## config.mk

```make
export PLATFORM = ihp-sg13g2
export DESIGN_NAME = countdown_timer
export DESIGN_NICKNAME = d
export VERILOG_FILES = /design/src/rtl/countdown_timer.sv
export SDC_FILE = /design/constraint.sdc
export NUM_CORES = 1
export LEC_CHECK = 0
export BUFFER_PORTS_ARGS = -buffer_cell sg13g2_buf_2
export CORE_MARGIN = 22
export CORE_UTILIZATION = 62
export CTS_BUF_LIST = sg13g2_buf_4 sg13g2_buf_8
export CTS_CLUSTER_SIZE = 7
export DETAILED_ROUTE_END_ITERATION = 8
export PLACE_DENSITY = 0.95
export SETUP_SLACK_MARGIN = 0.15
export SYNTH_ARGS = -nofsm -noshare
export SYNTH_HDL_FRONTEND = slang
export SYNTH_SLANG_ARGS = --single-unit
export TNS_END_PERCENT = 100
```

## constraint.sdc

```tcl
create_clock -name clk -period 3.08 [get_ports clk]
set_clock_uncertainty 0.05 [all_clocks]
set_input_delay 0.154 -clock clk [delete_from_list [all_inputs] [get_ports clk]]
set_output_delay 0.154 -clock clk [all_outputs]
set_load 0.005 [all_outputs]
```

## src/rtl/countdown_timer.sv

```systemverilog
//==============================================================================
// Module      : countdown_timer
// Description : Programmable delay generator with one-shot/periodic modes,
//               pause, abort and retrigger.
// Revision    : 1.0 - initial release
//==============================================================================
`default_nettype none

module countdown_timer #(
    parameter int WIDTH = 26
) (
    input  logic             clk,
    input  logic             rst_n,
    input  logic             i_load,
    input  logic [WIDTH-1:0] i_duration,
    input  logic             i_periodic,
    input  logic             i_pause,
    input  logic             i_abort,
    output logic [WIDTH-1:0] o_remaining,
    output logic             o_busy,
    output logic             o_expired,
    output logic             o_done
);

    localparam logic [WIDTH-1:0] c_ONE = WIDTH'(1);

    typedef enum logic [1:0] {
        S_IDLE    = 2'd0,
        S_RUNNING = 2'd1,
        S_PAUSED  = 2'd2,
        S_DONE    = 2'd3
    } state_t;

    state_t           r_state;
    logic [WIDTH-1:0] r_remaining;
    logic [WIDTH-1:0] r_period;
    logic             r_mode;
    logic             r_expired;
    logic             w_last;

    assign w_last = (r_remaining == c_ONE);

    always_ff @(posedge clk or negedge rst_n) begin
        if (!rst_n) begin
            r_state     <= S_IDLE;
            r_remaining <= '0;
            r_period    <= '0;
            r_mode      <= 1'b0;
            r_expired   <= 1'b0;
        end else begin
            r_expired <= 1'b0;
            if (i_abort) begin
                r_state     <= S_IDLE;
                r_remaining <= '0;
            end else if (i_load) begin
                if (i_duration != '0) begin
                    r_period    <= i_duration;
                    r_mode      <= i_periodic;
                    r_remaining <= i_duration;
                    r_state     <= S_RUNNING;
                end else begin
                    // A zero period cannot auto-reload, so it always finishes as a one-shot.
                    r_period    <= '0;
                    r_mode      <= 1'b0;
                    r_remaining <= '0;
                    r_expired   <= 1'b1;
                    r_state     <= S_DONE;
                end
            end else begin
                case (r_state)
                    S_RUNNING, S_PAUSED: begin
                        if (i_pause) begin
                            r_state <= S_PAUSED;
                        end else begin
                            r_state <= S_RUNNING;
                            if (w_last) begin
                                r_expired <= 1'b1;
                                if (r_mode) begin
                                    r_remaining <= r_period;
                                end else begin
                                    r_remaining <= '0;
                                    r_state     <= S_DONE;
                                end
                            end else begin
                                r_remaining <= r_remaining - c_ONE;
                            end
                        end
                    end
                    default: begin
                        r_remaining <= '0;
                    end
                endcase
            end
        end
    end

    assign o_remaining = r_remaining;
    assign o_expired   = r_expired;
    assign o_busy      = (r_state == S_RUNNING) || (r_state == S_PAUSED);
    assign o_done      = (r_state == S_DONE);

endmodule

`default_nettype wire
```

; Yosys cells after proc, flatten, opt, wreduce, memory -nomap -nowiden
; Index checks and enable logic that the tools add are counted.
[totals]
ff_bits = 56
out_inout_bits = 29
[op_classes]
add_sub_neg = 1
n_eq_ne = 5
muxes = 21
bitwise = 1
n_reduce_logical = 5
[ops]
columns = operator, count
row1 = $mux W26, 7
row2 = $eq A26 B1 Y1 const B, 1
row3 = $reduce_bool A26 Y1, 1
row4 = $sub A26 B1 Y26 const B, 1
row5 = $mux W2, 7
row6 = $mux W1, 7
row7 = $eq A2 B2 Y1 const B, 2
row8 = $ne A4 B4 Y1 const B, 1
row9 = $reduce_bool A3 Y1, 1
row10 = $eq A2 B1 Y1 const B, 1
row11 = $reduce_and A2 Y1, 1
row12 = $reduce_or A2 Y1, 1
row13 = $logic_or A1 B1 Y1, 1
row14 = $not A1 Y1, 1

; Longest topological paths before layout
; Gate-level depths: netlist of run 1.
[logic_depth]
depth_word = 6
depth_mapped = 7
ltp_nobuf = 6

; Worst setup path before layout of run 1
; OpenSTA, ideal clock, no wires.
[synth_timing]
path_type = flip-flop to flip-flop
start = reg r_remaining[3], in the netlist o_remaining[3]
end = reg r_remaining[16], in the netlist o_remaining[16]
setup_ns = 0.139
arrival_ns = 1.199
required_time_ns = 2.891
path_slack_ns = 1.693
path_stages_with_launch = 8
path_buffers = 2
cell_sequence = dfrbpq_1 > or4_1 > buf_4 > or4_1 > nor3_2 > buf_8 > nand3_1 > a221oi_1
[synth_via]
elab_chain_cells = 6
word_cells_on_any_way = 7
classes_between = add/sub (1) / eq/ne (1) / mux (5)
[synth_lines]
columns = item, line
row1 = "start, declared", 35  ; logic [WIDTH-1:0] r_remaining;
row2 = "start signal, assigned", 59  ; r_remaining <= i_duration;
row3 = "start signal, assigned", 79  ; r_remaining <= r_period;
row4 = "start signal, assigned", 85  ; r_remaining <= r_remaining - c_ONE;
row5 = $sub A26 B1 Y26 / $eq A26 B1 Y1 (equally long branches), "85, 41"
row6 = $mux W26 *, 76  ; if (w_last) begin
row7 = $mux W26 *, 72  ; if (i_pause) begin
row8 = $mux W26 *, 70  ; case (r_state)
row9 = $mux W26 *, 55  ; end else if (i_load) begin
row10 = $mux W26 *, 52  ; if (i_abort) begin
; Mark *: on every way between the ends. The rest lies on a longest branch, timed or not. The select of a mux whose other input is x is not followed.
; A chain may end at the register's enable or synchronous reset.

; Worst setup path after layout of run 1
[layout_timing]
start = reg r_remaining[7], in the netlist o_remaining[7]
end = reg r_remaining[16], in the netlist o_remaining[16]
; Same word-level chain as after synthesis.

==> results of run 1 <==
## power by group through the flow
| stage | registers [mW] | logic (mW) | clock network [mW] |
|---|---|---|---|
| final | 1.09 | 0.217 | 0.256 |
| after global routing | 1.10 | 0.238 | 0.277 |
| after CTS | 1.09 | 0.215 | 0.256 |
| after detailed placement | 1.10 | 0.212 | 0 |
| after global placement | 1.10 | 0.204 | 0 |
| after floorplan | 1.09 | 0.137 | 0 |
## critical path: cells and delay by family (launching register included)
kind	cells	cell delay, ns
and+or+nand+nor	4	0.87
AOI/OAI and AO/OA	1	0.13
DFF	1	0.25
buffers and inverters	2	0.36
## final cells by class
type | count | share of cell area [%]
clock buffer | 9 | 2.04
multi-input combinational | 256 | 40.6
inverter | 30 | 2.58
timing repair buffer | 89 | 11.9
sequential | 56 | 42.9
## registers in the layout (all words and copies together), names as in the netlist
name / flops
o_remaining: 26
r_period: 26
r_state: 2
o_expired: 1
r_mode: 1
## what timing repair did
item | CTS | global route
setup buffers | 0 | 0
endpoints found under the setup margin | 0 | 0
hold buffers | 1 | 0
hold endpoints to repair | 1 | 0
gates resized for setup | 0 | 0
## per-layer routing
metal / wire (um) / vias up / GRT usage [%]
Metal5: 115 / - / 0.110
Metal4: 848 / 10 / 0.958
Metal3: 5450 / 126 / 13.5
Metal2: 6570 / 1472 / 23.7
Metal1: - / 1511 / -
## worst max path at each step
stage / slack, ns / endpoint
after global placement: 1.43 / o_remaining[14]
after detailed placement: 1.34 / o_remaining[16]
final: 1.29 / o_remaining[16]
after floorplan: 1.69 / o_remaining[16]
after CTS: 1.34 / o_remaining[16]
after global routing: 1.17 / o_remaining[16]
## placed cells by master (no fill, tap or decap), types with 2 or more instances in the layout
| cell type | n |
|---|---|
| or2_1 | 3 |
| nand2_1 | 38 |
| inv_1 | 29 |
| o21ai_1 | 42 |
| nor2_1 | 20 |
| nor3_1 | 12 |
| a21o_1 | 13 |
| a22oi_1 | 18 |
| buf_4 | 9 |
| nor4_1 | 18 |
| mux2_1 | 11 |
| a221oi_1 | 11 |
| nor2b_1 | 2 |
| dfrbpq_1 | 56 |
| and4_1 | 2 |
| nand4_1 | 11 |
| nand2b_1 | 6 |
| buf_1 | 28 |
| buf_2 | 60 |
| nor3_2 | 2 |
| or3_1 | 2 |
| a21oi_1 | 12 |
| nand3_1 | 14 |
| or4_1 | 4 |
| and2_1 | 10 |
## cell families (layout without fill, tap and decap cells)
logic type / count (synthesis) / count (layout) / share of synthesized area (%)
multiplexers: 11 / 11 / 3.48
AND/OR/NAND/NOR: 148 / 148 / 23.9
flip-flops: 56 / 56 / 47.9
AO/OA/AOI/OAI: 96 / 96 / 17.6
XOR/XNOR: 1 / 1 / 0.253
buffers and inverters: 47 / 128 / 6.87
==> results.ini, run 1 <==
[detailed_routing]
detail_route.wl_per_cell_um=29.5
vias=3119
postRouteAntennaNets=0
drt-total-wl_um=13000
drt-initial-drc-count=370
firstDrtPassIters=4
viasPerCell=7.09
drc_errors=0

[timing]
tightest_slew_ns=0.644
hold_violations=0
fmax_ghz=0.557
worst_slack_ns=1.29
drv_slew=0
setup_viol=0
setup_tns_ns=0
fin_crit_sh_pct=58.3
drv_fanout=0
rsz0062_at_grt=false
period_minus_slack_ns=1.79
whs_ns=0.0497
timing.slew.headroom_pct=74.3

[critical_path]
critPathArrivalTime_ns=1.84
crit_top_cell=buf_1
r2r_cells=7
cp_max_fo=8
cp-start-kind=flop
worst_setup_path_end_kind=flop
r2r_slack_ns=1.29
path_class=reg2reg
cp_slowest_cell=nor4_1
max_stage_delay_ns=0.30
required_ns=3.13
worstPathCellList=nor4_1 > nand2_1 > nor3_2 > buf_1 > buf_1 > nand3_1 > a221oi_1
cp-startpoint=o_remaining[7]
rr_startpoint=o_remaining[7]
worstReg2RegEnd=o_remaining[16]

[pwr]
switchingPower_mw=0.311
powerDensity_nw_per_um2=245
pwr-share-comb_pct=13.9
pwr-share-clk_pct=16.4
power.internal_mw=1.25
swShare_pct=19.9
seqPwrFrac_pct=69.8
power.ir.vdd_worst_mv=2.66
p_leak_nw=203
total_power_mw=1.57

[global_route]
grt_pass1_vias=3062
grt_overflow=0
grt_usage_pct=9.20
grt_max_degree=9
grt_first_pass_wirelength_um=20400
antenna_found_initial=0

[synthesis]
synth_top_cell_by_area=dfrbpq_1
netlist_area_um2=5730
synthesis.instances=359
ys_types=32
synth_most_common_cell=dfrbpq_1
synth_common_cells=dfrbpq_1 (56), o21ai_1 (42), nand2_1 (38)
syn_area_per_cell_um2=16.0
ys_seq_area_share_pct=47.9
ys_top_cells_by_area=dfrbpq_1 (48%), o21ai_1 (6.6%), nand2_1 (4.8%), mux2_1 (3.5%), nor4_1 (3.4%)
ys_warn_count=1
synth_top_area_share_pct=47.9
ys.flop_type=dfrbpq_1
ys_ff_latch=56
syn-num-nets=391

[final_layout]
design_area_um2=6400
syn_to_final_growth_pct=11.6
layout.nets=474
multi_input_area_um2=2590
postLayoutCoreUtil_pct=70.5
seq_area_um2=2740
drive_above_1_share_pct=17.0
num_antenna_cells=0
layout.cells.non_filler=440
n_fill_cell=426

[place]
port_buffers=60
placedCellCount=430
hpwl_um=10500
dpl_worst_slack_ns=1.34
gp_congestion=0.524
post_dp_cell_area_um2=6250

[floorplanning]
io_pins=61
die_area_um2=19600
core_um2=9070
dieWidth_um=140
rows=25
die_h_um=140
tapCellCount=0
initial_core_util_pct=63.2

[clocking]
cts_tree=built
cts_root_buf=buf_4
clock-sinks=56
htreeDepth=3
cts_inserted_buffers=9
cts_buffer_depth=2
path_clk_slew_ns=0.05
clock_latency_ns=0.24

[run]
drv_cap=0

[hold_path]
min_from=i_duration[4]
hold-path-endpoint=o_remaining[4]
min_path_type=in2reg
min_path_cells=3

[run_status]
status=finished clean

Power figures use the tool's default switching activity.
==> run 2: changes to the inputs <==
--- a/config.mk
+++ b/config.mk
@@ -5,13 +5,14 @@
 export SDC_FILE = /design/constraint.sdc
 export NUM_CORES = 1
 export LEC_CHECK = 0
+export ABC_AREA = 1
 export BUFFER_PORTS_ARGS = -buffer_cell sg13g2_buf_2
 export CORE_MARGIN = 22
-export CORE_UTILIZATION = 62
+export CORE_UTILIZATION = 52
 export CTS_BUF_LIST = sg13g2_buf_4 sg13g2_buf_8
 export CTS_CLUSTER_SIZE = 7
 export DETAILED_ROUTE_END_ITERATION = 8
-export PLACE_DENSITY = 0.95
+export PLACE_DENSITY = 0.89
 export SETUP_SLACK_MARGIN = 0.15
 export SYNTH_ARGS = -nofsm -noshare
 export SYNTH_HDL_FRONTEND = slang
==> constraint.sdc (replaced) <==
create_clock -name clk -period 1.5 [get_ports clk]
set_clock_uncertainty 0.05 [all_clocks]
set_input_delay 0.075 -clock clk [delete_from_list [all_inputs] [get_ports clk]]
set_output_delay 0.075 -clock clk [all_outputs]
set_load 0.005 [all_outputs]
==> results.ini, run 2 <==
[run]
drv_cap=0  ; unchanged

[synthesis]
ys_top_cells_by_area=dfrbpq_1 (47%), nand2_1 (13%), o21ai_1 (5.6%), nor2_1 (3.9%), inv_1 (3.7%)  ; was dfrbpq_1 (48%), o21ai_1 (6.6%), nand2_1 (4.8%), mux2_1 (3.5%), nor4_1 (3.4%)
ys_seq_area_share_pct=47.0  ; was 47.9%
ys_ff_latch=56  ; unchanged
synth_top_cell_by_area=dfrbpq_1  ; unchanged
synth_most_common_cell=nand2_1  ; was dfrbpq_1
ys_types=29  ; was 32
netlist_area_um2=5840  ; was 5730 um2
syn_area_per_cell_um2=14.1  ; was 16.0 um2
synth_top_area_share_pct=47.0  ; was 47.9%
ys_warn_count=1  ; unchanged
syn-num-nets=445  ; was 391
synth_common_cells=nand2_1 (105), dfrbpq_1 (56), inv_1 (40)  ; was dfrbpq_1 (56), o21ai_1 (42), nand2_1 (38)
ys.flop_type=dfrbpq_1  ; unchanged
synthesis.instances=413  ; was 359

[timing]
setup_viol=0  ; unchanged
tightest_slew_ns=0.253  ; was 0.644 ns
hold_violations=0  ; unchanged
period_minus_slack_ns=1.47  ; was 1.79 ns
fmax_ghz=0.680  ; was 0.557 GHz
whs_ns=0.00537  ; was 0.0497 ns
setup_tns_ns=0  ; unchanged
fin_crit_sh_pct=98.1  ; was 58.3%
drv_fanout=0  ; unchanged
drv_slew=0  ; unchanged
rsz0062_at_grt=true  ; was false
timing.slew.headroom_pct=89.9  ; was 74.3%

[detailed_routing]
metal3WireLength_um=6020  ; was 5450 um
firstDrtPassIters=4  ; unchanged
postRouteAntennaNets=0  ; unchanged
wl_metal4_um=1660  ; was 848 um
wl_metal2_um=7140  ; was 6570 um
detail_route.wl_per_cell_um=26.7  ; was 29.5 um
drt-total-wl_um=14800  ; was 13000 um
drt-initial-drc-count=379  ; was 370
drc_errors=0  ; unchanged
viasPerCell=6.34  ; was 7.09
vias=3516  ; was 3119

[floorplanning]
tapCellCount=0  ; unchanged
io_pins=61  ; unchanged
die_h_um=150  ; was 140 um
dieWidth_um=150  ; was 140 um
core_um2=10800  ; was 9070 um2
rows=27  ; was 25
die_area_um2=22500  ; was 19600 um2
initial_core_util_pct=54.2  ; was 63.2%

[clocking]
cts_root_buf=buf_4  ; unchanged
cts_inserted_buffers=9  ; unchanged
clock-sinks=56  ; unchanged
cts_tree=built  ; unchanged
cts_buffer_depth=2  ; unchanged
path_clk_slew_ns=0.05  ; about the same
htreeDepth=3  ; unchanged
clock_latency_ns=0.24  ; about the same

[hold_path]
min_path_type=in2reg  ; unchanged

[global_route]
grt_max_degree=9  ; unchanged
grt_usage_pct=8.47  ; was 9.20%
grt_pass1_vias=3279  ; was 3062
antenna_found_initial=0  ; unchanged
grt_overflow=0  ; unchanged
grt_first_pass_wirelength_um=21200  ; was 20400 um

[critical_path]
path_class=reg2reg  ; unchanged
max_stage_delay_ns=0.24  ; was 0.30 ns
worst_setup_path_end_kind=flop  ; unchanged
cp_max_fo=6  ; was 8
cp-start-kind=flop  ; unchanged
cp_slowest_cell=nor3_2  ; was nor4_1
critPathArrivalTime_ns=1.54  ; was 1.84 ns
worstPathCellList=nor2_2 > nand3_1 > nor3_2 > buf_1 > nand4_1 > buf_2 > nand3_1 > nand2_2 > a21oi_2  ; was nor4_1 > nand2_1 > nor3_2 > buf_1 > buf_1 > nand3_1 > a221oi_1
crit_top_cell=nand3_1  ; was buf_1
required_ns=1.57  ; was 3.13 ns

[pwr]
seqPwrFrac_pct=66.3  ; was 69.8%
switchingPower_mw=0.735  ; was 0.311 mW
p_leak_nw=272  ; was 203 nW
power.ir.vdd_worst_mv=5.49  ; was 2.66 mV
power.internal_mw=2.70  ; was 1.25 mW
powerDensity_nw_per_um2=466  ; was 245 nW/um2
pwr-share-clk_pct=15.6  ; was 16.4%
swShare_pct=21.4  ; was 19.9%
pwr-share-comb_pct=18.2  ; was 13.9%

[run_status]
status=finished clean  ; unchanged

[place]
gp_congestion=0.526  ; was 0.524
post_dp_cell_area_um2=6570  ; was 6250 um2
hpwl_um=10100  ; was 10500 um
port_buffers=60  ; unchanged

[final_layout]
design_area_um2=7380  ; was 6400 um2
layout.nets=589  ; was 474
final_cell_mix=nand2_1 (96), buf_2 (73), dfrbpq_1 (47)  ; was buf_2 (60), dfrbpq_1 (56), o21ai_1 (42)
drive_above_1_share_pct=24.7  ; was 17.0%
num_antenna_cells=0  ; unchanged
syn_to_final_growth_pct=26.4  ; was 11.6%
final_common_cell=nand2_1  ; was buf_2

run 2: cell types whose count changed in the layout (fill, tap and decap cells not counted), sizes merged, moves of 12 or more:
cell / before / now
nor2b: 2 / 20
buf: 97 / 130
dlygate4sd3: 1 / 26
a21o: 13 / 0
inv: 30 / 42
nor4: 19 / 6
nor2: 20 / 38
nand2: 39 / 114
run 2: kinds of logic (layout without fill, tap and decap cells):
kind of cell	after synthesis	in the layout	share of synthesized area, %
simple gates	216	216	30.9
compound gates	69	69	11.3
flops	56	56	47.0
buf+inv	56	198	6.43
xor+xnor	10	10	2.49
mux	6	6	1.86
run 2: cell type report:
cell class | count | area (um2)
fill | 478 | 3400
multi-input combinational | 301 | 2790
sequential | 56 | 2760
timing repair buffer | 147 | 1470
inverter | 42 | 234
clock buffer | 9 | 131
run 2: stage by stage:
stage / util (%) / power (mW) / setup slack [ns] / cells
5_1_grt: 68.5 / 3.54 / -0.0245 / 555
4_1_cts: 66.3 / 3.36 / 0.124 / 540
6_report: 68.5 / 3.43 / 0.0287 / 555
3_3_place_gp: 61.0 / 2.78 / 0.0835 / 502
2_1_floorplan: - / 2.59 / 0.286 / 413
3_5_place_dp: 61.0 / 2.80 / 0.0625 / 502
run 2: path summary, 6_finish.rpt:
| path | start | end | slack, ns | cells past startpoint |
|---|---|---|---|---|
| worst min-delay path | i_duration[9] | r_period[9] | 0.005 | 3 |
| worst max-delay path | o_remaining[1] | o_remaining[22] | 0.03 | 9 |
| max in group asynchronous | rst_n | o_remaining[21] | 0.89 | 3 |
| min in group asynchronous | rst_n | o_remaining[7] | 0.05 | 1 |
| worst min register to register | r_period[21] | r_period[21] | 0.26 | 2 |
| worst max register to register | o_remaining[1] | o_remaining[22] | 0.03 | 9 |
run 2: what timing repair did:
item,CTS,global route
setup buffers,3,15
pin swaps,1,15
hold endpoints to repair,26,0
endpoints found under the setup margin,20,24
hold buffers,26,0
gates resized for setup,1,35
run 2: critical path, delay by kind of cell (launching register included):
family                 cells  cell delay (ns)
DFF                        1             0.21
AOI/OAI and AO/OA          1             0.06
buffers and inverters      2             0.25
and+or+nand+nor            6             0.79
run 2: power by group through the flow:
stage / clock network (mW) / logic, mW / registers (mW)
after floorplan: 0 / 0.313 / 2.27
after global placement: 0 / 0.492 / 2.28
after detailed placement: 0 / 0.509 / 2.29
after CTS: 0.536 / 0.557 / 2.26
after global routing: 0.586 / 0.672 / 2.28
final: 0.535 / 0.624 / 2.28
run 2: per-layer routing:
metal,share of wire [%],global-route usage (%),up-vias
Metal5,0,0,-
Metal4,11,0.588,0
Metal1,-,-,1668
Metal2,48,22.5,1617
Metal3,41,12.1,231
==> run 3: changes to the inputs <==
--- a/config.mk
+++ b/config.mk
@@ -8,11 +8,11 @@
 export ABC_AREA = 1
 export BUFFER_PORTS_ARGS = -buffer_cell sg13g2_buf_2
 export CORE_MARGIN = 22
-export CORE_UTILIZATION = 52
+export CORE_UTILIZATION = 58
 export CTS_BUF_LIST = sg13g2_buf_4 sg13g2_buf_8
 export CTS_CLUSTER_SIZE = 7
 export DETAILED_ROUTE_END_ITERATION = 8
-export PLACE_DENSITY = 0.89
+export PLACE_DENSITY = 0.84
 export SETUP_SLACK_MARGIN = 0.15
 export SYNTH_ARGS = -nofsm -noshare
 export SYNTH_HDL_FRONTEND = slang
==> constraint.sdc (replaced) <==
create_clock -name clk -period 1.52 [get_ports clk]
set_clock_uncertainty 0.05 [all_clocks]
set_input_delay 0.076 -clock clk [delete_from_list [all_inputs] [get_ports clk]]
set_output_delay 0.076 -clock clk [all_outputs]
set_load 0.005 [all_outputs]
==> results.ini, run 3 (synthesis results as in run 2) <==
[run_status]
status=finished clean  ; unchanged

[pwr]
total_power_mw=3.35  ; was 3.43 mW
p_leak_nw=210  ; was 272 nW
power.ir.vdd_worst_mv=5.65  ; was 5.49 mV
powerDensity_nw_per_um2=459  ; was 466 nW/um2

[timing]
hold_violations=0  ; unchanged
drv_slew=0  ; unchanged
setup_viol=0  ; unchanged
period_minus_slack_ns=1.35  ; was 1.47 ns
rsz0062_at_grt=true  ; unchanged
timing.slew.headroom_pct=88.1  ; was 89.9%
fin_crit_sh_pct=88.5  ; was 98.1%
worst_slack_ns=0.174  ; was 0.0287 ns
whs_ns=0.0180  ; was 0.00537 ns
drv_fanout=0  ; unchanged
fmax_ghz=0.743  ; was 0.680 GHz
setup_tns_ns=0  ; unchanged
tightest_slew_ns=0.298  ; was 0.253 ns

[detailed_routing]
drt-initial-drc-count=218  ; was 379
postRouteAntennaNets=0  ; unchanged
drt-total-wl_um=13600  ; was 14800 um
detail_route.wl_per_cell_um=24.6  ; was 26.7 um
vias=3359  ; was 3516
drc_errors=0  ; unchanged
firstDrtPassIters=5  ; was 4
viasPerCell=6.07  ; was 6.34

[clocking]
path_clk_slew_ns=0.05  ; about the same
clock-sinks=56  ; unchanged
clock_latency_ns=0.24  ; about the same
htreeDepth=3  ; unchanged
cts_inserted_buffers=9  ; unchanged
cts_buffer_depth=2  ; unchanged
cts_tree=built  ; unchanged
cts_root_buf=buf_4  ; unchanged

[floorplanning]
tapCellCount=0  ; unchanged
die_area_um2=20800  ; was 22500 um2
io_pins=61  ; unchanged
rows=26  ; was 27
initial_core_util_pct=59.5  ; was 54.2%
die_h_um=144  ; was 150 um
dieWidth_um=144  ; was 150 um
core_um2=9810  ; was 10800 um2

[final_layout]
num_antenna_cells=0  ; unchanged
n_fill_cell=428  ; was 478
layout.cells.non_filler=553  ; was 555
final_common_cell=nand2_1  ; unchanged
layout.nets=587  ; was 589
postLayoutCoreUtil_pct=74.4  ; was 68.5%
drive_above_1_share_pct=20.6  ; was 24.7%
final_cell_mix=nand2_1 (102), buf_2 (67), dfrbpq_1 (50)  ; was nand2_1 (96), buf_2 (73), dfrbpq_1 (47)
design_area_um2=7300  ; was 7380 um2
syn_to_final_growth_pct=25.0  ; was 26.4%

[critical_path]
r2r_slack_ns=0.17  ; was 0.03 ns
cp-start-kind=flop  ; unchanged
critPathArrivalTime_ns=1.42  ; was 1.54 ns
r2r_cells=11  ; was 9
path_class=reg2reg  ; unchanged
worst_setup_path_end_kind=flop  ; unchanged
required_ns=1.59  ; was 1.57 ns
rr_startpoint=o_remaining[0]  ; was o_remaining[1]
cp_max_fo=5  ; was 6
cp-startpoint=o_remaining[0]  ; was o_remaining[1]
worstReg2RegEnd=o_remaining[19]  ; was o_remaining[22]

[global_route]
grt_overflow=0  ; unchanged
grt_pass1_vias=3233  ; was 3279
grt_max_degree=9  ; unchanged
grt_first_pass_wirelength_um=20300  ; was 21200 um
grt_usage_pct=8.50  ; was 8.47%
antenna_found_initial=0  ; unchanged

[place]
post_dp_cell_area_um2=6530  ; was 6570 um2
placedCellCount=498  ; was 502
dpl_worst_slack_ns=0.0353  ; was 0.0625 ns
hpwl_um=10000  ; was 10100 um
port_buffers=60  ; unchanged
gp_congestion=0.522  ; was 0.526

[run]
drv_cap=0  ; unchanged

[hold_path]
min_from=i_abort  ; was i_duration[9]
min_path_cells=3  ; unchanged
min_path_type=in2reg  ; unchanged
hold-path-endpoint=r_state[0]  ; was r_period[9]

[run 3: cell types whose count changed in the layout (fill, tap and decap cells not counted), sizes merged]
cell         before  now
buf             130  127
dlygate4sd3      26   27
[run 3: where the power goes]
group / total (mW) / switching, mW / internal, mW
clock network: 0.531 / 0.312 / 0.219
logic: 0.581 / 0.312 / 0.269
registers: 2.24 / 0.0733 / 2.17
total: 3.35 / 0.697 / 2.66
[run 3: cell type report]
type	instances	area (um2)	area share, %
multi-input combinational	301	2740	37.5
clock buffer	9	131	1.79
inverter	42	234	3.21
sequential	56	2750	37.7
timing repair buffer	145	1440	19.8
[run 3: critical path, cell delays in order (launching register included)]
cell	delay [ns]
dfrbpq_2	0.22
nor2_2	0.09
nand3_1	0.13
buf_1	0.10
nor3_2	0.12
buf_2	0.13
nand4_1	0.13
nand2_1	0.06
nand2_1	0.06
nand2_1	0.05
nand2_2	0.05
nand2_2	0.04
[run 3: repair_timing]
action / CTS / global route
pin swaps: 2 / 11
endpoints found under the setup margin: 10 / 24
hold endpoints to repair: 27 / 0
hold buffers: 27 / 0
resized for setup: 1 / 18
setup buffers: 4 / 15
[run 3: layer usage]
metal	vias up	wire, um	track usage (%)
Metal5	-	28	0
Metal4	4	961	0.330
Metal3	154	5630	12.6
Metal2	1540	6960	22.3
Metal1	1661	-	-
[run 3: worst max path at each step]
stage | endpoint | slack (ns)
after floorplan | o_remaining[22] | 0.31
after global placement | o_remaining[19] | 0.07
after detailed placement | o_remaining[19] | 0.04
after CTS | o_remaining[17] | 0.13
after global routing | o_remaining[19] | 0.09
final | o_remaining[19] | 0.17
